## config.mk

```make
export PLATFORM = ihp-sg13g2
export DESIGN_NAME = instr_fetch
export DESIGN_NICKNAME = d
export VERILOG_FILES = /design/src/rtl/instr_fetch_pkg.sv /design/src/rtl/instr_fetch_pc_next.sv /design/src/rtl/instr_fetch.sv
export SDC_FILE = /design/constraint.sdc
export NUM_CORES = 1
export LEC_CHECK = 0
export BUFFER_PORTS_ARGS = -buffer_cell sg13g2_buf_1
export CORE_MARGIN = 20
export CORE_UTILIZATION = 50
export DETAILED_ROUTE_END_ITERATION = 10
export MAX_ROUTING_LAYER = Metal4
export PLACE_DENSITY = 0.74
export RECOVER_POWER = 100
export REMOVE_ABC_BUFFERS = 1
export SKIP_CTS_REPAIR_TIMING = 1
export SLEW_MARGIN = 30
export SYNTH_ARGS = -nofsm -noshare
export SYNTH_HDL_FRONTEND = slang
export SYNTH_SLANG_ARGS = --single-unit
```

## constraint.sdc

```tcl
create_clock -name clk -period 2.6 [get_ports clk]
set_input_delay 0 -clock clk [delete_from_list [all_inputs] [get_ports clk]]
set_output_delay 0 -clock clk [all_outputs]
set_load 0.01 [all_outputs]
```

## src/rtl/instr_fetch_pkg.sv

```systemverilog
// Shared types and constants for the instruction fetch stage: FSM state
// encoding and the primary opcode values the decoder keys on.
package instr_fetch_pkg;

    typedef enum logic [1:0] {
        IDLE  = 2'd0,
        FETCH = 2'd1,
        HOLD  = 2'd2
    } fetch_state_e;

    localparam logic [5:0] OP_RTYPE = 6'h00;
    localparam logic [5:0] OP_LW    = 6'h23;
    localparam logic [5:0] OP_SW    = 6'h2B;
    localparam logic [5:0] OP_BEQ   = 6'h04;

    localparam int unsigned INSTR_W = 32;

    function automatic logic [5:0] opcode_of(input logic [INSTR_W-1:0] word);
        return word[31:26];
    endfunction

endpackage

```

## src/rtl/instr_fetch_pc_next.sv

```systemverilog
// Next-PC adder: sequential PC+4, optionally plus the sign-extended word offset
// of a taken branch. Wraps modulo 2^ADDR_W and keeps the result word aligned.
module fetch_pc_next #(
    parameter int ADDR_W = 32
) (
    input  logic [ADDR_W-1:0] pc,
    input  logic [15:0]       imm16,
    input  logic              take,
    output logic [ADDR_W-1:0] next_pc
);

    logic signed [15:0]       imm_s;
    logic signed [ADDR_W-1:0] offset;
    logic [ADDR_W-1:0]        seq_pc;
    logic [ADDR_W-1:0]        branch_off;
    logic [ADDR_W-1:0]        sum;

    assign imm_s  = imm16;
    // The size cast sign-extends, the shift turns the word offset into bytes.
    assign offset = ADDR_W'(imm_s) <<< 2;

    assign seq_pc     = pc + ADDR_W'(4);
    assign branch_off = take ? $unsigned(offset) : '0;
    assign sum        = seq_pc + branch_off;
    assign next_pc    = {sum[ADDR_W-1:2], 2'b00};

endmodule

```

## src/rtl/instr_fetch.sv

```systemverilog
// Instruction fetch stage: requests one word from instruction memory, holds it
// for the decoder until consumed, then advances the PC (sequential or branch).
module instr_fetch
    import instr_fetch_pkg::*;
#(
    parameter int                ADDR_W   = 32,
    parameter logic [ADDR_W-1:0] RESET_PC = '0
) (
    input  logic              clk,
    input  logic              rst_n,
    output logic              imem_req,
    output logic [ADDR_W-1:0] imem_addr,
    input  logic              imem_rvalid,
    input  logic [31:0]       imem_rdata,
    output logic              instr_valid,
    output logic [31:0]       instr_word,
    output logic [5:0]        instr_op,
    output logic [ADDR_W-1:0] pc_out,
    input  logic              stall,
    input  logic              branch,
    input  logic              alu_zero,
    output logic [31:0]       retired_cnt
);

    localparam logic [ADDR_W-1:0] RESET_PC_ALIGNED = {RESET_PC[ADDR_W-1:2], 2'b00};

    fetch_state_e      state_q;
    logic [ADDR_W-1:0] pc_q;
    logic [ADDR_W-1:0] pc_next_d;
    logic [31:0]       instr_word_q;
    logic [31:0]       retired_cnt_q;
    logic              req_q;
    logic              valid_q;
    logic              consume_d;
    logic              take_d;

    // Branch inputs only matter in the cycle the held instruction is consumed.
    assign consume_d = (state_q == HOLD) && !stall;
    assign take_d    = consume_d && branch && alu_zero;

    fetch_pc_next #(
        .ADDR_W (ADDR_W)
    ) u_pc_next (
        .pc      (pc_q),
        .imm16   (instr_word_q[15:0]),
        .take    (take_d),
        .next_pc (pc_next_d)
    );

    always_ff @(posedge clk) begin
        if (!rst_n) begin
            state_q       <= IDLE;
            pc_q          <= RESET_PC_ALIGNED;
            instr_word_q  <= '0;
            retired_cnt_q <= '0;
            req_q         <= 1'b0;
            valid_q       <= 1'b0;
        end else begin
            case (state_q)
                IDLE: begin
                    state_q <= FETCH;
                    req_q   <= 1'b1;
                end
                FETCH: begin
                    if (imem_rvalid) begin
                        instr_word_q <= imem_rdata;
                        state_q      <= HOLD;
                        req_q        <= 1'b0;
                        valid_q      <= 1'b1;
                    end
                end
                HOLD: begin
                    if (consume_d) begin
                        pc_q          <= pc_next_d;
                        retired_cnt_q <= retired_cnt_q + 32'd1;
                        state_q       <= FETCH;
                        req_q         <= 1'b1;
                        valid_q       <= 1'b0;
                    end
                end
                default: begin
                    state_q <= IDLE;
                    req_q   <= 1'b0;
                    valid_q <= 1'b0;
                end
            endcase
        end
    end

    // Qualify with rst_n so request/valid drop in the very cycle reset is asserted.
    assign imem_req    = req_q & rst_n;
    assign instr_valid = valid_q & rst_n;
    assign imem_addr   = pc_q;
    assign pc_out      = pc_q;
    assign instr_word  = instr_word_q;
    assign instr_op    = opcode_of(instr_word_q);
    assign retired_cnt = retired_cnt_q;

endmodule

```

## ihp-sg13g2_excerpts/config.mk

```make
# From ihp-sg13g2/config.mk (excerpt)
# A value set with ?= is a default, which the design's own settings replace.
export DONT_USE_CELLS += \
sg13g2_lgcp_1 \
sg13g2_sighold \
sg13g2_slgcp_1 \
sg13g2_dfrbp_2
export MIN_ROUTING_LAYER    ?= Metal2
export MAX_ROUTING_LAYER    ?= Metal5
```

## ihp-sg13g2_excerpts/tech.lef

```lef
# From ihp-sg13g2/lef/sg13g2_tech.lef (excerpt)
LAYER Metal1
  TYPE ROUTING ;
  DIRECTION HORIZONTAL ;
  PITCH 0.42 ;
  WIDTH 0.16 ;
END Metal1
LAYER Metal2
  TYPE ROUTING ;
  DIRECTION VERTICAL ;
  PITCH 0.48 ;
  WIDTH 0.20 ;
END Metal2
LAYER Metal3
  TYPE ROUTING ;
  DIRECTION HORIZONTAL ;
  PITCH 0.42 ;
  WIDTH 0.20 ;
END Metal3
LAYER Metal4
  TYPE ROUTING ;
  DIRECTION VERTICAL ;
  PITCH 0.48 ;
  WIDTH 0.20 ;
END Metal4
LAYER Metal5
  TYPE ROUTING ;
  DIRECTION HORIZONTAL ;
  PITCH 0.42 ;
  WIDTH 0.20 ;
END Metal5
# From ihp-sg13g2/lef/sg13g2_stdcell.lef (excerpt)
SITE CoreSite
  CLASS CORE ;
  SIZE 0.48 BY 3.78 ;
END CoreSite
```

## ihp-sg13g2_excerpts/setRC.tcl

```tcl
# From ihp-sg13g2/setRC.tcl (excerpt)
# kohm/um and pF/um, for estimates until the routed wires are extracted.
set_layer_rc -layer Metal2 -resistance 2.53519E-03 -capacitance 1.69121E-04
set_layer_rc -layer Metal3 -resistance 1.54329E-03 -capacitance 1.82832E-04
set_layer_rc -layer Metal4 -resistance 6.31424E-04 -capacitance 1.66454E-04
set_layer_rc -layer Metal5 -resistance 6.84051E-04 -capacitance 8.57431E-05
set_wire_rc -signal -resistance 2.07259E-03 -capacitance 1.73072E-04
set_wire_rc -clock -resistance 2.48603E-03 -capacitance 1.44812E-04
```

## ihp-sg13g2_excerpts/cells.lib

```liberty
/* Parts of the Liberty data used for synthesis and timing (excerpt, values as in the source).
   Cells: for some kinds of gate, the type with the most total area after synthesis. Some cells of
   the worst setup path after synthesis are included. Some of that path's arcs have their delay
   table, in full. Further tables are examples, with their first few index points only. Everything
   else is left out. */
/* ihp-sg13g2/lib/sg13g2_stdcell_typ_1p20V_25C.lib */
library (sg13g2_stdcell_typ_1p20V_25C) {
  delay_model : table_lookup;
  capacitive_load_unit (1,pf);
  leakage_power_unit : "1pW";
  time_unit : "1ns";
  voltage_unit : "1V";
  nom_temperature : 25;
  nom_voltage : 1.2;
  operating_conditions (sg13g2_stdcell_typ_1p20V_25C) {
    process : 1;
    temperature : 25;
    voltage : 1.2;
  }
  lu_table_template (TIMING_DELAY_7x7ds1) {
    variable_1 : input_net_transition;
    variable_2 : total_output_net_capacitance;
  }
  power_lut_template (passive_POWER_7x1ds1) {
    variable_1 : input_transition_time;
  }
  cell (sg13g2_a21oi_2) {
    area : 14.5152;
    pin (Y) {
      direction : "output";
      function : "!((A1*A2)+B1)";
      timing () {
        related_pin : "A1";
        timing_sense : negative_unate;
        timing_type : combinational;
        cell_rise (TIMING_DELAY_7x7ds1) {
          index_1 ("0.0186, 0.0966, 0.174, 0.3294, 0.6408, 1.263, 2.5074");
          index_2 ("0.001, 0.0468, 0.078, 0.1296, 0.216, 0.36, 0.6");
          values ( \
            "0.0426892, 0.17852, 0.269002, 0.418546, 0.668609, 1.08553, 1.78121", \
            "0.0672979, 0.210893, 0.301835, 0.45173, 0.702437, 1.11971, 1.81559", \
            "0.0802396, 0.238021, 0.330107, 0.480263, 0.7311, 1.14825, 1.84389", \
            "0.0951889, 0.285704, 0.384, 0.537452, 0.789222, 1.20678, 1.90207", \
            "0.110399, 0.361723, 0.476112, 0.64425, 0.905577, 1.32634, 2.02224", \
            "0.124845, 0.46811, 0.612654, 0.813549, 1.10723, 1.55231, 2.25791", \
            "0.1438, 0.608124, 0.804323, 1.06648, 1.4228, 1.93615, 2.69882" \
          );
        }
      }
    }
    pin (A1) {
      direction : "input";
      capacitance : 0.00581304;
    }
    pin (A2) {
      direction : "input";
      capacitance : 0.00608028;
    }
    pin (B1) {
      direction : "input";
      capacitance : 0.00564011;
    }
  }
  cell (sg13g2_buf_1) {
    area : 7.2576;
    cell_leakage_power : 110.317;
    pin (X) {
      direction : "output";
      function : "A";
    }
    pin (A) {
      direction : "input";
      capacitance : 0.00226339;
    }
  }
  cell (sg13g2_buf_8) {
    area : 23.5872;
    pin (X) {
      direction : "output";
      function : "A";
      timing () {
        related_pin : "A";
        timing_sense : positive_unate;
        timing_type : combinational;
        cell_fall (TIMING_DELAY_7x7ds1) {
          index_1 ("0.0186, 0.0966, 0.174, 0.3294, 0.6408, 1.263, 2.5074");
          index_2 ("0.001, 0.1872, 0.312, 0.5184, 0.864, 1.44, 2.4");
          values ( \
            "0.0630408, 0.128584, 0.164302, 0.222447, 0.319423, 0.480942, 0.749679", \
            "0.100198, 0.166951, 0.202729, 0.260967, 0.357986, 0.519298, 0.787991", \
            "0.124937, 0.193854, 0.229647, 0.287936, 0.384826, 0.546217, 0.814808", \
            "0.160674, 0.234479, 0.270332, 0.328381, 0.425315, 0.58644, 0.855168", \
            "0.209615, 0.292884, 0.329405, 0.386781, 0.483137, 0.643491, 0.912004", \
            "0.270826, 0.368124, 0.405768, 0.465241, 0.5607, 0.720198, 0.98756", \
            "0.347584, 0.465706, 0.509064, 0.569767, 0.666411, 0.82741, 1.09411" \
          );
        }
      }
    }
    pin (A) {
      direction : "input";
      capacitance : 0.00856578;
    }
  }
  cell (sg13g2_dfrbpq_1) {
    area : 48.9888;
    cell_leakage_power : 510.516;
    pin (Q) {
      direction : "output";
      function : "IQ";
    }
    pin (CLK) {
      direction : "input";
      capacitance : 0.00276968;
      internal_power () {
        rise_power (passive_POWER_7x1ds1) {
          index_1 ("0.0186, 0.0966");
          values ( \
            "0.0110468, 0.0106605" \
          );
        }
      }
    }
    pin (D) {
      direction : "input";
      capacitance : 0.00141962;
    }
    pin (RESET_B) {
      direction : "input";
      capacitance : 0.00508666;
    }
    ff (IQ,IQN) {
      clear : "RESET_B'";
      clocked_on : "CLK";
      next_state : "D";
    }
  }
  cell (sg13g2_nor2_1) {
    area : 7.2576;
    cell_leakage_power : 82.9235;
    pin (Y) {
      direction : "output";
      function : "!(A+B)";
    }
    pin (A) {
      direction : "input";
      capacitance : 0.00304068;
    }
    pin (B) {
      direction : "input";
      capacitance : 0.00291906;
    }
  }
  cell (sg13g2_o21ai_1) {
    area : 9.072;
    cell_leakage_power : 126.64;
    pin (Y) {
      direction : "output";
      function : "!((A1+A2)*B1)";
      timing () {
        related_pin : "A2";
        timing_sense : negative_unate;
        timing_type : combinational;
        cell_fall (TIMING_DELAY_7x7ds1) {
          index_1 ("0.0186, 0.0966, 0.174, 0.3294, 0.6408, 1.263, 2.5074");
          index_2 ("0.001, 0.0234, 0.039, 0.0648, 0.108, 0.18, 0.3");
          values ( \
            "0.0393224, 0.133673, 0.19786, 0.304057, 0.481726, 0.777599, 1.27088", \
            "0.0625656, 0.168741, 0.233757, 0.340186, 0.518086, 0.81456, 1.30742", \
            "0.0752713, 0.197652, 0.26575, 0.373535, 0.551716, 0.848064, 1.34173", \
            "0.0903018, 0.244209, 0.320506, 0.435625, 0.617644, 0.914489, 1.40805", \
            "0.105905, 0.314431, 0.408094, 0.540585, 0.739224, 1.04678, 1.54334", \
            "0.119384, 0.412472, 0.536391, 0.703169, 0.938571, 1.28172, 1.80436", \
            "0.127418, 0.532428, 0.707497, 0.935265, 1.23622, 1.65535, 2.25106" \
          );
        }
      }
    }
    pin (A1) {
      direction : "input";
      capacitance : 0.00337155;
    }
    pin (A2) {
      direction : "input";
      capacitance : 0.0033406;
    }
    pin (B1) {
      direction : "input";
      capacitance : 0.00320963;
    }
  }
}
```

; Use of the excerpt's cells after synthesis
[synth_cells_by_type]
columns = cell_type, count, area_um2
row1 = dfrbpq_1, 97, 4751.9
row2 = buf_1, 126, 914.5
row3 = o21ai_1, 99, 898.1
row4 = nor2_1, 109, 791.1
row5 = buf_8, 4, 94.3
row6 = a21oi_2, 1, 14.5
row7 = types not in the excerpt (30), 599, 6228.4
row8 = all cells, 1035, 13692.9

; Worst setup path after synthesis, arc by arc
; Ideal clock, no wire load.
[synth_path_start]
path_type = flip-flop to flip-flop
launch_clk_at_ns = 0.0000
[synth_arcs]
columns = cell_type, pins, edge_in_out, input_transition_ns, load_pF, arc_delay_ns
row1 = dfrbpq_1, CLK to Q, rise to fall, 0.0000, 0.0084, 0.1635
row2 = buf_8, A to X, fall to fall, 0.0358, 0.0198, 0.0779
row3 = nand2b_1, A_N to Y, fall to fall, 0.0236, 0.0036, 0.0756
row4 = buf_4, A to X, fall to fall, 0.0395, 0.0227, 0.0876
row5 = nor3_2, B to Y, fall to rise, 0.0328, 0.0251, 0.1773
row6 = a21o_1, A2 to X, rise to rise, 0.1953, 0.0039, 0.1564
row7 = buf_4, A to X, rise to rise, 0.0348, 0.0127, 0.0891
row8 = and4_1, A to X, rise to rise, 0.0309, 0.0029, 0.1256
row9 = a21o_2, A2 to X, rise to rise, 0.0405, 0.0118, 0.1180
row10 = nand3_1, C to Y, rise to fall, 0.0423, 0.0036, 0.0805
row11 = buf_4, A to X, fall to fall, 0.0596, 0.0173, 0.0935
row12 = a221oi_1, A1 to Y, fall to rise, 0.0295, 0.0147, 0.2339
row13 = buf_8, A to X, rise to rise, 0.2508, 0.0314, 0.1486
row14 = o21ai_1, A2 to Y, rise to fall, 0.0394, 0.0059, 0.0667
row15 = a21oi_2, A1 to Y, fall to rise, 0.0577, 0.0051, 0.0675
row16 = mux2_1, S to X, rise to fall, 0.0540, 0.0014, 0.1550
[synth_capture]
arrival_time_ns = 1.9169
required_time_ns = 2.4782
setup_slack_ns = 0.5614

==> results.cfg <==
[placed_design]
dpl.hpwl_um = 24400
placed_cell_area_um2 = 15300
numPortBuffers = 169
place_congestion = 0.715

[floorplan]
die_w_um = 205
die_y_um = 205
tapCellCount = 0
start_util_pct = 51.0
coreArea_um2 = 26800
rows = 43
ios = 174
die_area_um2 = 42200

[logic_synthesis]
synth_area_per_cell_um2 = 13.2
yosysWarningCount = 1
netlist_area_um2 = 13700
synthCells = 1035
synthDistinctLibCells = 36
yosys_register_bits = 97
yosysSeqAreaShare_pct = 34.7

[detailed_routing]
wire_per_inst_um = 23.6
drc = 0
ant_nets = 0
drt-metal2-wl_um = 16600
wl_metal4_um = 900
viasPerCell = 5.79
wl_metal3_um = 13900
vias = 7713
drtPass1Iterations = 4
drt_first_iter_violations = 432
drt_wl_total_um = 31500

[cells_and_area]
area_growth_pct = 21.5
post_route_cells_drive_above_1_share_pct = 1.88
design_area_um2 = 16600
fillCellCount = 1501
fin_nets = 1358
antenna_cells = 0
fin_util_pct = 62.0

[timing]
fanout_violations = 1
setup_violations = 0
maxSlewHeadroom_pct = 82.3
maxSlewViolCount = 0
tightest_slew_ns = 0.443
max_freq_ghz = 0.424
skew_ns = 0.0120
min_period_over_period_pct = 90.8
final_hold_viol_count = 0
whs_ns = 0.0117
rsz0062_at_grt = false
finalCriticalPeriod_ns = 2.36

[power_and_ir_drop]
p_switching_mw = 0.652
power_frac_seq_pct = 55.5
p_leak_nw = 705
power_density_nw_per_um2 = 224
clock_power_share_pct = 38.5
swShare_pct = 17.5
peakVddDrop_mv = 13.0
pwr-share-comb_pct = 6.0
p_int_mw = 3.08

[setup_path]
critPathBufInv = 1
crit_family = simple AND/OR/NAND/NOR gates
endpoint_kind = flip-flop
worstSetupStartpointType = flip-flop
worstPathArrival_ns = 2.53
critical_path.cell_chain = nand2b_1 > or4_1 > a22oi_1 > and4_1 > a21o_2 > nand3_1 > a221oi_1 > buf_8 > o21ai_1 > and4_1 > a221oi_1
required_ns = 2.77
cpPeakStageDelay_ns = 0.41
crit_fanout = 8
worstSetupPathType = flip-flop to flip-flop
crit_slowest_cell = a221oi_1

[global_route]
grt_max_degree = 17
antenna_found_initial = 0
overflow = 0
grt_usage_pct = 13.4
grt_pass1_wl_um = 47900
grt_pass1_vias = 7629

[run_status]
status = complete, but fails checks
violations = fanout limit

[clock_network]
clkSlewWorstSetupHoldPaths_ns = 0.03
clockBufferDepth = 2
clk_latency_ns = 0.31
cts_buffers = 17
cts_tree = done
htree_levels = 4
clkSinkCount = 97
cts-root-buf = buf_8

[flow_run]
cap_violations = 0

[hold_path]
hold_class = primary input to flip-flop
-- cell usage after synthesis (all sizes together) --
library cell | instances | area share, %
nor2b | 12 | 0.80
and2 | 38 | 2.5
nand4 | 8 | 0.64
or2 | 8 | 0.53
nand3b | 6 | 0.56
or3 | 8 | 0.74
tielo | 1 | 0.053
nor2 | 109 | 5.8
nand2b | 24 | 1.6
mux2 | 22 | 2.9
dfrbpq | 97 | 35
a22oi | 11 | 0.87
buf | 144 | 8.5
a21o | 21 | 2.0
nand3 | 43 | 2.8
a221oi | 23 | 2.4
and3 | 13 | 1.2
a21oi | 82 | 5.5
xor2 | 27 | 2.9
xnor2 | 44 | 4.7
nor3 | 28 | 2.0
inv | 32 | 1.3
tiehi | 1 | 0.053
or4 | 7 | 0.74
o21ai | 99 | 6.6
and4 | 7 | 0.74
nor4 | 18 | 1.6
nand2 | 102 | 5.4
-- through the flow --
| step | setup TNS [ns] | worst slack, ns | cells | power, mW |
|---|---|---|---|---|
| global route | 0 | 0.0576 | 1333 | 3.84 |
| floorplan | -3.56 | -0.521 | 990 | 2.19 |
| global placement | 0 | 0.340 | 1269 | 2.28 |
| CTS | 0 | 0.268 | 1301 | 3.73 |
| finish | 0 | 0.240 | 1333 | 3.73 |
| detailed placement | 0 | 0.265 | 1269 | 2.28 |
-- per-layer routing --
layer | global-route usage, % | share of wire, %
Metal2 | 23.8 | 53
Metal3 | 15.5 | 44
Metal5 | - | 0
Metal4 | 0.128 | 2.9
-- sequential cells by signal, summed over array words and instances, names as in the netlist --
signal,count
instr_word,32
state_q,2
imem_addr,30
valid_q,1
retired_cnt,32
-- final timing paths --
check                       from             end  slack [ns]  depth (start not counted)
hold reg to reg   instr_word[16]  instr_word[16]        0.31                          2
setup reg to reg      state_q[0]   imem_addr[27]        0.24                         11
setup / recovery      state_q[0]   imem_addr[27]        0.24                         11
hold / removal       imem_rvalid      state_q[0]        0.01                          4
-- cells by family after synthesis --
group                     after synthesis  share of synthesized area [%]
AOI/OAI and AO/OA                     236                           17.3
muxes                                  22                           2.92
buffers and inverters                 176                           9.73
other                                   2                          0.106
and+or+nand+nor                       431                           27.7
xor gates and xnor gates               71                           7.53
DFF                                    97                           34.7
-- worst register-to-register path: cells and delay by family, from the launching register on --
kind / cells / stage delay (ns)
AND/OR/NAND/NOR: 5 / 0.92
AO/OA/AOI/OAI: 5 / 0.90
flip-flops: 1 / 0.23
buffers and inverters: 1 / 0.19
-- final cells by class --
cell class / instances / area [µm²] / area share (%)
Clock buffer: 17 / 749 / 4.50
Clock inverter: 15 / 81.6 / 0.491
Inverter: 32 / 174 / 1.05
Multi-Input combinational cell: 760 / 7580 / 45.6
Sequential cell: 97 / 4750 / 28.6
Tie cell: 101 / 733 / 4.41
Timing Repair Buffer: 311 / 2570 / 15.4
-- power by group through the flow --
stage,Sequential (mW),Clock (mW),Combinational (mW)
final,2.07,1.44,0.224
after global routing,2.07,1.52,0.250
after CTS,2.07,1.47,0.191
after detailed placement,2.09,0,0.190
after global placement,2.09,0,0.188
after floorplan,2.11,0,0.0890
-- placed cells by master, fill, tap and decap left out, types with 24 or more instances in the layout --
| cell type | instances |
|---|---|
| xnor2_1 | 44 |
| xor2_1 | 27 |
| and2_1 | 38 |
| dfrbpq_1 | 97 |
| inv_1 | 47 |
| buf_1 | 277 |
| nor2_1 | 109 |
| nand2_1 | 102 |
| tiehi | 97 |
| dlygate4sd3_1 | 32 |
| nor3_1 | 25 |
| nand3_1 | 43 |
| a21oi_1 | 81 |
| o21ai_1 | 99 |
| nand2b_1 | 24 |
Note: power is estimated with default switching activity, not from simulation.
